**src/rtl/bernoulli_sampler_if.sv**
```systemverilog
// Bundle of the signals between the sampler and its neighbours.
// - start is the sweep trigger.
// - The probability stream is prob_valid/prob_data/prob_ready.
// - rand_data is the random word.
// - The result stream is state_valid/state_data/ones_count/state_ready.
// - busy is a status flag.
// Handshake rule on both streams: a word transfers on a rising clk edge
// where valid and ready are both high. A producer holding valid keeps its
// data stable until that edge. Ready may depend on state, never on valid.
interface bernoulli_sampler_if #(
    parameter int bitlength = 8,
    parameter int NUM_UNITS = 16
);
    localparam int CNT_W = $clog2(NUM_UNITS + 1);

    logic                 start;
    logic                 prob_valid;
    logic [bitlength-1:0] prob_data;
    logic                 prob_ready;
    logic [bitlength-1:0] rand_data;
    logic                 state_valid;
    logic [NUM_UNITS-1:0] state_data;
    logic [CNT_W-1:0]     ones_count;
    logic                 state_ready;
    logic                 busy;

    // Environment side: produces probabilities and random words, consumes vectors.
    modport master (
        output start, prob_valid, prob_data, rand_data, state_ready,
        input  prob_ready, state_valid, state_data, ones_count, busy
    );

    // Sampler side.
    modport slave (
        input  start, prob_valid, prob_data, rand_data, state_ready,
        output prob_ready, state_valid, state_data, ones_count, busy
    );
endinterface

```
**src/rtl/bernoulli_sampler.sv**
```systemverilog
// Bernoulli sampler for the RBM Gibbs loop.
// - It collects NUM_UNITS probabilities per sweep.
// - Each unit fires when the current random word is below its probability.
// - The finished vector is presented together with its population count.
// state_dbg exposes the FSM state: 0 = IDLE, 1 = SAMPLE, 2 = OUTPUT.
module bernoulli_sampler #(
    parameter int bitlength = 8,
    parameter int NUM_UNITS = 16
) (
    input  logic                clk,
    input  logic                reset,
    bernoulli_sampler_if.slave  bus,
    output logic [1:0]          state_dbg
);
    localparam int IDX_W = $clog2(NUM_UNITS);
    localparam int CNT_W = $clog2(NUM_UNITS + 1);

    typedef enum logic [1:0] {
        IDLE   = 2'd0,
        SAMPLE = 2'd1,
        OUTPUT = 2'd2
    } state_t;

    state_t               state_q, state_d;
    logic [IDX_W-1:0]     idx_q, idx_d;
    logic [NUM_UNITS-1:0] state_data_q, state_data_d;
    logic [CNT_W-1:0]     ones_count_q, ones_count_d;
    logic                 state_valid_q, state_valid_d;
    logic                 fire;

    // Next-state, sweep bookkeeping and sample decision.
    always_comb begin
        state_d      = state_q;
        idx_d        = idx_q;
        state_data_d = state_data_q;
        ones_count_d = ones_count_q;
        fire         = (bus.rand_data < bus.prob_data);

        case (state_q)
            IDLE: begin
                if (bus.start) begin
                    state_d      = SAMPLE;
                    idx_d        = '0;
                    state_data_d = '0;
                    ones_count_d = '0;
                end
            end
            SAMPLE: begin
                // start is deliberately ignored here; only accepts advance the sweep.
                if (bus.prob_valid) begin
                    state_data_d[idx_q] = fire;
                    ones_count_d        = ones_count_q + CNT_W'(fire);
                    if (idx_q == IDX_W'(NUM_UNITS - 1)) begin
                        state_d = OUTPUT;
                        idx_d   = '0;
                    end else begin
                        idx_d = idx_q + 1'b1;
                    end
                end
            end
            OUTPUT: begin
                // Vector held until consumed; a start in the same cycle chains a new sweep.
                if (bus.state_ready) begin
                    if (bus.start) begin
                        state_d      = SAMPLE;
                        idx_d        = '0;
                        state_data_d = '0;
                        ones_count_d = '0;
                    end else begin
                        state_d = IDLE;
                    end
                end
            end
            default: begin
                state_d = IDLE;
            end
        endcase

        state_valid_d = (state_d == OUTPUT);
    end

    // State and result registers; reset drops any partial sweep.
    always_ff @(posedge clk) begin
        if (reset) begin
            state_q       <= IDLE;
            idx_q         <= '0;
            state_data_q  <= '0;
            ones_count_q  <= '0;
            state_valid_q <= 1'b0;
        end else begin
            state_q       <= state_d;
            idx_q         <= idx_d;
            state_data_q  <= state_data_d;
            ones_count_q  <= ones_count_d;
            state_valid_q <= state_valid_d;
        end
    end

    assign bus.prob_ready  = (state_q == SAMPLE);
    assign bus.busy        = (state_q != IDLE);
    assign bus.state_valid = state_valid_q;
    assign bus.state_data  = state_data_q;
    assign bus.ones_count  = ones_count_q;
    assign state_dbg       = state_q;
endmodule

```
**src/flat_wrapper.sv**
```systemverilog
// flat-port wrapper written by rule: the top's interface ports become plain ports
module bernoulli_sampler_flat 
#(
    parameter int bitlength = 8,
    parameter int NUM_UNITS = 16
)
  (clk, reset, state_dbg, bus_start, bus_prob_valid, bus_prob_data, bus_rand_data, bus_state_ready, bus_prob_ready, bus_state_valid, bus_state_data, bus_ones_count, bus_busy);
  bernoulli_sampler_if #(.bitlength(bitlength), .NUM_UNITS(NUM_UNITS)) bus_i ();
  input  logic clk;
  input  logic reset;
  output logic [1:0] state_dbg;
  input wire logic [$bits(bus_i.start)-1:0] bus_start;
  input wire logic [$bits(bus_i.prob_valid)-1:0] bus_prob_valid;
  input wire logic [$bits(bus_i.prob_data)-1:0] bus_prob_data;
  input wire logic [$bits(bus_i.rand_data)-1:0] bus_rand_data;
  input wire logic [$bits(bus_i.state_ready)-1:0] bus_state_ready;
  output wire logic [$bits(bus_i.prob_ready)-1:0] bus_prob_ready;
  output wire logic [$bits(bus_i.state_valid)-1:0] bus_state_valid;
  output wire logic [$bits(bus_i.state_data)-1:0] bus_state_data;
  output wire logic [$bits(bus_i.ones_count)-1:0] bus_ones_count;
  output wire logic [$bits(bus_i.busy)-1:0] bus_busy;
  assign bus_i.start = bus_start;
  assign bus_i.prob_valid = bus_prob_valid;
  assign bus_i.prob_data = bus_prob_data;
  assign bus_i.rand_data = bus_rand_data;
  assign bus_i.state_ready = bus_state_ready;
  assign bus_prob_ready = bus_i.prob_ready;
  assign bus_state_valid = bus_i.state_valid;
  assign bus_state_data = bus_i.state_data;
  assign bus_ones_count = bus_i.ones_count;
  assign bus_busy = bus_i.busy;
  bernoulli_sampler #(.bitlength(bitlength), .NUM_UNITS(NUM_UNITS)) u_core (.clk(clk), .reset(reset), .bus(bus_i), .state_dbg(state_dbg));
endmodule
```
**config.mk**
```make
export PLATFORM = asap7
export DESIGN_NAME = bernoulli_sampler_flat
export DESIGN_NICKNAME = d
export VERILOG_FILES = /design/src/rtl/bernoulli_sampler_if.sv /design/src/rtl/bernoulli_sampler.sv /design/src/flat_wrapper.sv
export SDC_FILE = /design/constraint.sdc
export NUM_CORES = 1
export LEC_CHECK = 0
export BUFFER_PORTS_ARGS = -buffer_cell BUFx4_ASAP7_75t_R
export CAP_MARGIN = 20
export CORE_MARGIN = 2
export CORE_UTILIZATION = 54
export CORNER = BC
export CTS_BUF_LIST = BUFx4_ASAP7_75t_R BUFx8_ASAP7_75t_R BUFx16f_ASAP7_75t_R
export DETAILED_ROUTE_END_ITERATION = 16
export PLACE_DENSITY = 0.81
export SKIP_LAST_GASP = 1
export SLEW_MARGIN = 20
export SYNTH_ARGS = -nofsm -noshare
export SYNTH_HDL_FRONTEND = slang
export SYNTH_SLANG_ARGS = --single-unit
```
**constraint.sdc**
```tcl
# times in ps, capacitances in fF
create_clock -name clk -period 221 [get_ports clk]
set_clock_uncertainty 5 [all_clocks]
set_input_delay 22.1 -clock clk [delete_from_list [all_inputs] [get_ports clk]]
set_output_delay 22.1 -clock clk [all_outputs]
set_load 1 [all_outputs]
```
Yosys cells after proc, flatten, opt, wreduce, memory -nomap -nowiden
Cells that the tools add are included.
Widths: inputs -> output; s select.
{"block": "classes", "magnitude_cmp": 3, "n_reduce_logical": 5, "n_addsub": 2, "n_mux": 22, "eq_ne": 6}
{"op": "$mux 16", "count": 3}
{"op": "$pmux 16 s3", "count": 1}
{"op": "$bwmux 16", "count": 1}
{"op": "$mux 4", "count": 4}
{"op": "$mux 5", "count": 3}
{"op": "$pmux 5 s3", "count": 1}
{"op": "$pmux 4 s3", "count": 1}
{"op": "$lt 8x8->1", "count": 1}
{"op": "$mux 2", "count": 4}
{"op": "$pmux 2 s3", "count": 1}
{"op": "$add 5x1->5", "count": 1}
{"op": "$lt 4x5->1 const B", "count": 1}
{"op": "$add 4x1->4 const B", "count": 1}
{"op": "$demux 1 s4", "count": 1}
{"op": "$eq 2x2->1 const B", "count": 2}
{"op": "$eq 4x4->1 const B", "count": 1}
{"op": "$ge 4x1->1 const B", "count": 1}
{"op": "$ne 2x2->1 const B", "count": 2}
{"op": "$reduce_and 3->1", "count": 1}
{"op": "$reduce_bool 3->1", "count": 1}
{"op": "$eq 2x1->1 const B", "count": 1}
{"op": "$logic_not 2->1", "count": 1}
{"op": "$mux 1", "count": 2}
{"op": "$reduce_bool 2->1", "count": 1}
{"op": "$logic_and 1x1->1", "count": 1}
{"block": "totals", "input_bits": 21, "regBits": 28, "output_inout_bits": 26}

Logic depth before layout (Yosys ltp)
Gate-level depths: netlist of the first run.
{"block": "logic_depth", "ltp_word": 7, "depth_mapped": 7}

Worst setup path after synthesis of the first run
Ideal clock, no wire load.
{"block": "synth_path", "path_kind": "register -> register", "startpoint": "reg u_core.bus.state_valid (netlist name)", "endpoint": "reg u_core.state_data_q[13], in the netlist u_core.bus.state_data[13]", "stages_incl_launch_ff": 8, "setup_ps": 15.1, "n_path_buf": 1, "arrival_ps": 183.8, "period_less_slack_ps": 203.9, "t_required_ps": 200.9, "path_slack_ps": 17.1, "cell_sequence": "DFFHQNx1 > OA211x2 > AO21x1 > AND3x1 > BUFx2 > AND2x2 > NOR3x1 > AO21x1"}
{"element": "end signal, assigned", "line": "bernoulli_sampler.sv:93", "rtl": "state_data_q <= state_data_d;"}
{"element": "end, declared", "line": "bernoulli_sampler.sv:26", "rtl": "logic [NUM_UNITS-1:0] state_data_q, state_data_d;"}

Final worst setup path of the first run
{"block": "layout_path", "startpoint": "reg u_core.state_q[0], in the netlist u_core.state_dbg[0]", "endpoint": "reg u_core.state_data_q[0], in the netlist u_core.bus.state_data[0]"}
{"block": "layout_via", "elab_chain_len": 3, "word_cells_on_any_way": 8, "cone_classes": "4 x eq/ne; 1 x mux; 3 x reduce/logical"}
{"element": "start, declared", "line": "bernoulli_sampler.sv:24", "rtl": "state_t state_q, state_d;"}
{"element": "start signal, assigned", "line": "bernoulli_sampler.sv:91", "rtl": "state_q <= state_d;"}
{"element": "$eq 2x2->1, or another cell as far along", "line": "bernoulli_sampler.sv:39", "rtl": "case (state_q)"}
{"element": "$ne 2x2->1 (no line) / $reduce_bool 3->1 (equally long branches)"}
{"element": "$reduce_and 3->1 (no line)"}
Parallel ways exist; a longest one is shown, timed or not.
A chain may end at the register's enable or synchronous reset.

==> qor.yml, run 1 <==
grt:
  gr-total-overflow: 0
  grt_first_pass_wirelength_um: 770
  grt_usage: 0.0519
  grt_max_degree: 15
  grt_pass1_vias: 1725
synthesis:
  ys_seq_area_frac: 0.327
  synthTopCellsByArea: "DFFHQNx1 (33%), INVx1 (7.3%), AO21x1 (6.2%), AND2x2 (5.8%), AND3x1 (5.1%)"
  synth_nets: 221
  netlist_area_sq_um: 24.0
  yosys.area.top_type: "DFFHQNx1"
  avgSynthCellArea_sq_um: 0.120
  ys.warnings.count: 1
  synth-main-ff-cell: "DFFHQNx1"
  yosys_register_bits: 27
  ys_types: 27
  async_flop_share: 0
  yosysTopAreaCellShare: 0.327
  syn_inst: 200
floorplan:
  rows: 24
  die_h_um: 10.7
  start_util: 0.563
  num_io_pins: 47
  core-area_sq_um: 42.7
  design.die.area_sq_um: 114
  die_w_um: 10.7
clocking:
  cts_resized: 0
  cts-root-buf: "BUFx4"
  clk_pin_slew_worst_paths_ps: 21
  clk_latency_ps: 41
  htreeDepth: 1
  cts_tree: "built"
  cts_inserted_buffers: 3
  cts_num_sinks: 27
  post-cts-setup-buffers: 0
  clk_path_buf_depth: 2
outcome:
  status: "finished clean"
critical_path:
  crit_required_ps: 249
  start_kind: "flip-flop"
  path_max_fanout: 7
  r2r_cells: 6
  cp.arrival_ps: 235
  critPathCaptureType: "flip-flop"
  criticalPathCategory: "flip-flop to flip-flop"
sta:
  slew_viol_final: 0
  setup_violations: 0
  period_share: 0.932
  fmax_mhz: 4850
  worstMarginPinSlew_ps: 60.8
  fin_setup_tns_ps: 0
  rsz0062_at_grt: "no"
  period_needed_ps: 206
  slew_headroom: 0.810
  hold_viol: 0
placed_design:
  routabilityCongestion: 0.512
  dpl-instance-area_sq_um: 29.9
  port_buffers: 46
  hpwl_um: 407
power:
  p_comb_frac: 0.246
  p_switching_uw: 105
  intPower_uw: 278
  powerDensity_nw_per_um2: 12500
  ir_worst_vdd_mv: 3.16
  switching_share: 0.274
  power_leakage_uw: 0.0197
  pwr-share-clk: 0.255
  pwr-share-seq: 0.499
  fin_total_pwr_uw: 383
layout:
  multiInputGateArea_sq_um: 14.1
  n_antenna_cell: 0
  finalNetCount: 272
  seq_area_sq_um: 7.87
  drive_gt1_frac: 0.400
  syn2layout_area_growth_pct: 27.2
  final_area_sq_um: 30.6
  fillers: 213
detailed_routing:
  vias_per_cell: 6.10
  drt_iter0_drc: 18
  ant_nets: 0
  first_pass_iters: 3
  wl_m2_um: 180
  route.m3.wl_um: 225
  routed_wl_um: 479
  wl_m4_um: 62
  via_count: 1817
  drc: 0
  avgRoutedWirePerCell_um: 1.61
min_path:
  whs_path_depth: 4
  hp-class: "primary input to flip-flop"
run:
  maxCapViolCount: 0
critical path, stage by stage, from the launching register on:
cell	delay (ps)
DFFHQNx1	45
OA211x2	38
AO21x1	28
AND3x1	31
AND2x2	25
NOR3x1	10
AO21x1	13
cells in the mapped netlist (3+ instances only):
| master | number |
|---|---|
| OA211x2 | 8 |
| AO32x2 | 3 |
| DFFHQNx1 | 27 |
| BUFx2 | 5 |
| OR3x1 | 4 |
| AOI21x1 | 7 |
| OAI21x1 | 3 |
| AO32x1 | 8 |
| AND2x2 | 16 |
| INVx1 | 40 |
| NAND2x1 | 14 |
| AO21x1 | 17 |
| XNOR2x2 | 4 |
| AND3x1 | 14 |
| NOR3x1 | 4 |
| OA21x2 | 5 |
| NOR2x1 | 6 |
power by group through the flow:
stage,clock [uW],sequential [uW],combinational [uW]
2_1_floorplan,0,198,66.5
3_3_place_gp,0,199,93.3
3_5_place_dp,0,199,93.9
4_1_cts,99.5,191,95.0
5_1_grt,105,191,98.7
6_report,97.9,191,94.4
repair_timing:
action                                  CTS  global route
hold buffers                              3             0
hold endpoints to repair                  1             0
endpoints found under the setup margin    0             0
final timing paths:
kind,from,slack (ps),endpoint
hold / removal,bus_state_ready,9,u_core.bus.state_valid
setup / recovery,u_core.state_dbg[0],15,u_core.bus.state_data[0]
setup reg to reg,u_core.state_dbg[0],15,u_core.bus.state_data[0]
hold reg to reg,u_core.bus.state_data[10],39,u_core.bus.state_data[10]
through the flow:
step	setup slack [ps]	util	cells	hold slack, ps
floorplan	17.1	-	200	11.8
global placement	14.3	0.702	291	31.0
detailed placement	13.9	0.702	291	31.2
CTS	16.8	0.716	298	8.37
global route	9.10	0.716	298	9.32
finish	15.0	0.716	298	8.69
metal layers:
layer,share of wire,GRT usage
M2,0.38,0.103
M3,0.47,0.104
M4,0.13,0.0340
M5,0.025,0.0118
M6,0,0
M7,0,0
final cells by class:
cell class | count | area share
clock buffers | 4 | 0.0134
inverters | 40 | 0.0572
multi-input cells | 128 | 0.460
flip-flops and latches | 27 | 0.258
well taps | 48 | 0.0458
repair buffers | 51 | 0.166
cells by family (layout without fill, tap and decap cells):
family                 after synthesis  in the layout  share of synthesized area
flip-flops                          27             27                      0.327
AND/OR/NAND/NOR                     61             61                      0.240
buffers and inverters               45             95                     0.0879
AO/OA/AOI/OAI                       60             60                      0.297
XOR/XNOR                             7              7                     0.0479
sequential cells by signal, indices dropped and copies added, names as in the netlist:
signal	cells
u_core.state_dbg	1
u_core.bus.ones_count	5
u_core.bus.state_valid	1
u_core.bus.state_data	16
u_core.idx_q	4
cell usage in the layout (no fill, tap or decap), drive strengths merged, types with 5 or more instances in the layout:
| cell | count |
|---|---|
| BUF | 55 |
| INV | 40 |
| DFFHQN | 27 |
| AO21 | 17 |
| AND2 | 16 |
| AND3 | 15 |
| NAND2 | 14 |
| AO32 | 11 |
| OA211 | 8 |
| AOI21 | 7 |
| NOR2 | 6 |
| XNOR2 | 6 |
| OA21 | 5 |
No activity file was read; power rests on OpenSTA's default activity.
==> run 2, diff against run 1 <==
--- a/config.mk
+++ b/config.mk
@@ -8,11 +8,11 @@
 export BUFFER_PORTS_ARGS = -buffer_cell BUFx4_ASAP7_75t_R
 export CAP_MARGIN = 20
 export CORE_MARGIN = 2
-export CORE_UTILIZATION = 54
+export CORE_UTILIZATION = 50
 export CORNER = BC
 export CTS_BUF_LIST = BUFx4_ASAP7_75t_R BUFx8_ASAP7_75t_R BUFx16f_ASAP7_75t_R
 export DETAILED_ROUTE_END_ITERATION = 16
-export PLACE_DENSITY = 0.81
+export PLACE_DENSITY = 0.76
 export SKIP_LAST_GASP = 1
 export SLEW_MARGIN = 20
 export SYNTH_ARGS = -nofsm -noshare
==> run 2 against run 1 <==
Setup slack got worse by 1.8 ps. First-iteration DRC count increased by 17%. Design area about the same. Wire length decreased by 1.9%. Sequential share of layout area about the same. Critical endpoint is now u_core.bus.state_data[13]. Largest power group unchanged.
==> qor.yml, run 2 (synthesis results as in run 1) <==
sta:
  period_share: 0.940  # +0.00809
  slew_headroom: 0.814  # +0.00372
  rsz0062_at_grt: "no"
  hold_slack_ps: 8.28  # -0.409 ps
  hold_viol: 0  # unchanged
  slew_viol_final: 0  # unchanged
  fin_setup_tns_ps: 0  # unchanged
  period_needed_ps: 208  # +1.79 ps
  worstMarginPinSlew_ps: 59.6  # -1.19 ps
  setup_violations: 0  # unchanged
  setup_slack_ps: 13.2  # -1.79 ps
  fmax_mhz: 4810  # -0.86%
placed_design:
  routabilityCongestion: 0.519  # +1.4%
  dp_slack_ps: 12.4  # -1.51 ps
  dpl-instance-area_sq_um: 30.0  # +0.19%
  hpwl_um: 400  # -1.7%
  port_buffers: 46  # unchanged
critical_path:
  r2r-end: "u_core.bus.state_data[13]"
  regToRegSetupSlack_ps: 13  # -2 ps
  critPathCaptureType: "flip-flop"
  start_kind: "flip-flop"
  cp.arrival_ps: 236  # +2 ps
  path_buf_inv: 0  # unchanged
  crit_path_frequent_cell: "AO21x1"
  criticalPathCategory: "flip-flop to flip-flop"
  crit_chain: "OA211x2 -> AO21x1 -> AND3x1 -> AND2x2 -> NOR3x1 -> AO21x1"
  reg2reg_from: "u_core.state_dbg[0]"
  crit_required_ps: 249  # about the same
  crit_start: "u_core.state_dbg[0]"
  cp_slowest_stage_delay_ps: 45  # about the same
  crit_family: "compound AO/OA/AOI/OAI gates"
  path_max_fanout: 8  # +1
  crit_slowest_cell: "DFFHQNx1"
  r2r_cells: 6  # unchanged
power:
  powerDensity_nw_per_um2: 12200  # -2.4%
  ir_worst_vdd_mv: 3.29  # +3.9%
  power_leakage_uw: 0.0197  # -0.22%
  fin_total_pwr_uw: 375  # -2.3%
run:
  maxCapViolCount: 0  # unchanged
layout:
  final_area_sq_um: 30.6  # about the same
  final_cell_mix: "BUFx4 (49), INVx1 (40), DFFHQNx1 (27), AO21x1 (17), AND2x2 (16)"
  fillers: 273  # +28%
  n_antenna_cell: 0  # unchanged
  finalNetCount: 272  # unchanged
  layout_commonest_cell: "BUFx4"
  syn2layout_area_growth_pct: 27.2  # about the same
  drive_gt1_frac: 0.400  # unchanged
  largest_reg_flops: 16  # unchanged
detailed_routing:
  via_count: 1796  # -1.2%
  routed_wl_um: 470  # -1.9%
  vias_per_cell: 5.99  # -1.8%
  drt_iter0_drc: 21  # +3
  drc: 0  # unchanged
  first_pass_iters: 4  # +1
  avgRoutedWirePerCell_um: 1.57  # -2.5%
  ant_nets: 0  # unchanged
floorplan:
  start_util: 0.519  # -0.0438
  core-area_sq_um: 46.3  # +8.4%
  die_h_um: 10.9  # +2.5%
  rows: 25  # +4.2%
  design.die.area_sq_um: 120  # +5.0%
  num_io_pins: 47  # unchanged
  die_w_um: 10.9  # +2.5%
clocking:
  cts_resized: 0  # unchanged
  htreeDepth: 1  # unchanged
  cts-root-buf: "BUFx4"
  clk_pin_slew_worst_paths_ps: 21  # about the same
  cts_tree: "built"
  cts_inserted_buffers: 3  # unchanged
  clk_path_buf_depth: 2  # unchanged
  cts_num_sinks: 27  # unchanged
  clk_latency_ps: 41  # about the same
grt:
  grt_first_pass_wirelength_um: 799  # +3.8%
  grt_pass1_vias: 1708  # -0.99%
  grt_max_degree: 16  # +1
  gr-total-overflow: 0  # unchanged
  grt_usage: 0.0489  # -0.00298
outcome:
  status: "finished clean"
min_path:
  hp-class: "primary input to flip-flop"
  worstHoldEndpoint: "u_core.bus.state_valid"
  whs_path_depth: 4  # unchanged
  min_from: "bus_state_ready"
-- run 2: final cells by class --
| type | count | area, sq um | area share |
|---|---|---|---|
| multi-input cells | 128 | 14.1 | 0.459 |
| flip-flops and latches | 27 | 7.87 | 0.257 |
| repair buffers | 51 | 5.09 | 0.166 |
| inverters | 40 | 1.75 | 0.0572 |
| well taps | 50 | 1.46 | 0.0477 |
| clock buffers | 3 | 0.306 | 0.0100 |
| clock inverters | 1 | 0.0583 | 0.00191 |
-- run 2: repair_timing --
item | in CTS | in global routing
setup buffers | 0 | 0
endpoints found under the hold margin | 1 | 0
hold buffers | 3 | 0
-- run 2: power breakdown --
part           internal [uW]  switching (uW)
Clock                   34.4            54.9
Combinational           47.3            46.6
Sequential               188            3.64
Total                    269             105
-- run 2: how the worst max path moves through the flow --
stage,endpoint,slack (ps),cells after the start
after detailed placement,u_core.bus.state_data[13],12,6
after CTS,u_core.bus.state_data[13],14,6
after floorplan,u_core.bus.state_data[13],17,7
after global routing,u_core.bus.state_data[13],6,6
after global placement,u_core.bus.state_data[13],14,6
final,u_core.bus.state_data[13],13,6
-- run 2: per-stage QoR --
stage | utilization | cells
floorplan | - | 200
global route | 0.661 | 300
CTS | 0.661 | 300
global placement | 0.648 | 293
finish | 0.661 | 300
detailed placement | 0.648 | 293
-- run 2: metal layers --
metal	global-route usage	vias to the layer above	wire length, um
M2	0.112	920	207
M3	0.0848	81	199
M4	0.0287	19	49
M7	0	-	0
M6	0	0	0
M1	-	776	-
M5	0.0143	0	14
-- run 2: worst min-delay path: stages --
cell and delay, ps:
BUFx4 15, OR3x1 12, AOI21x1 7, BUFx2 12
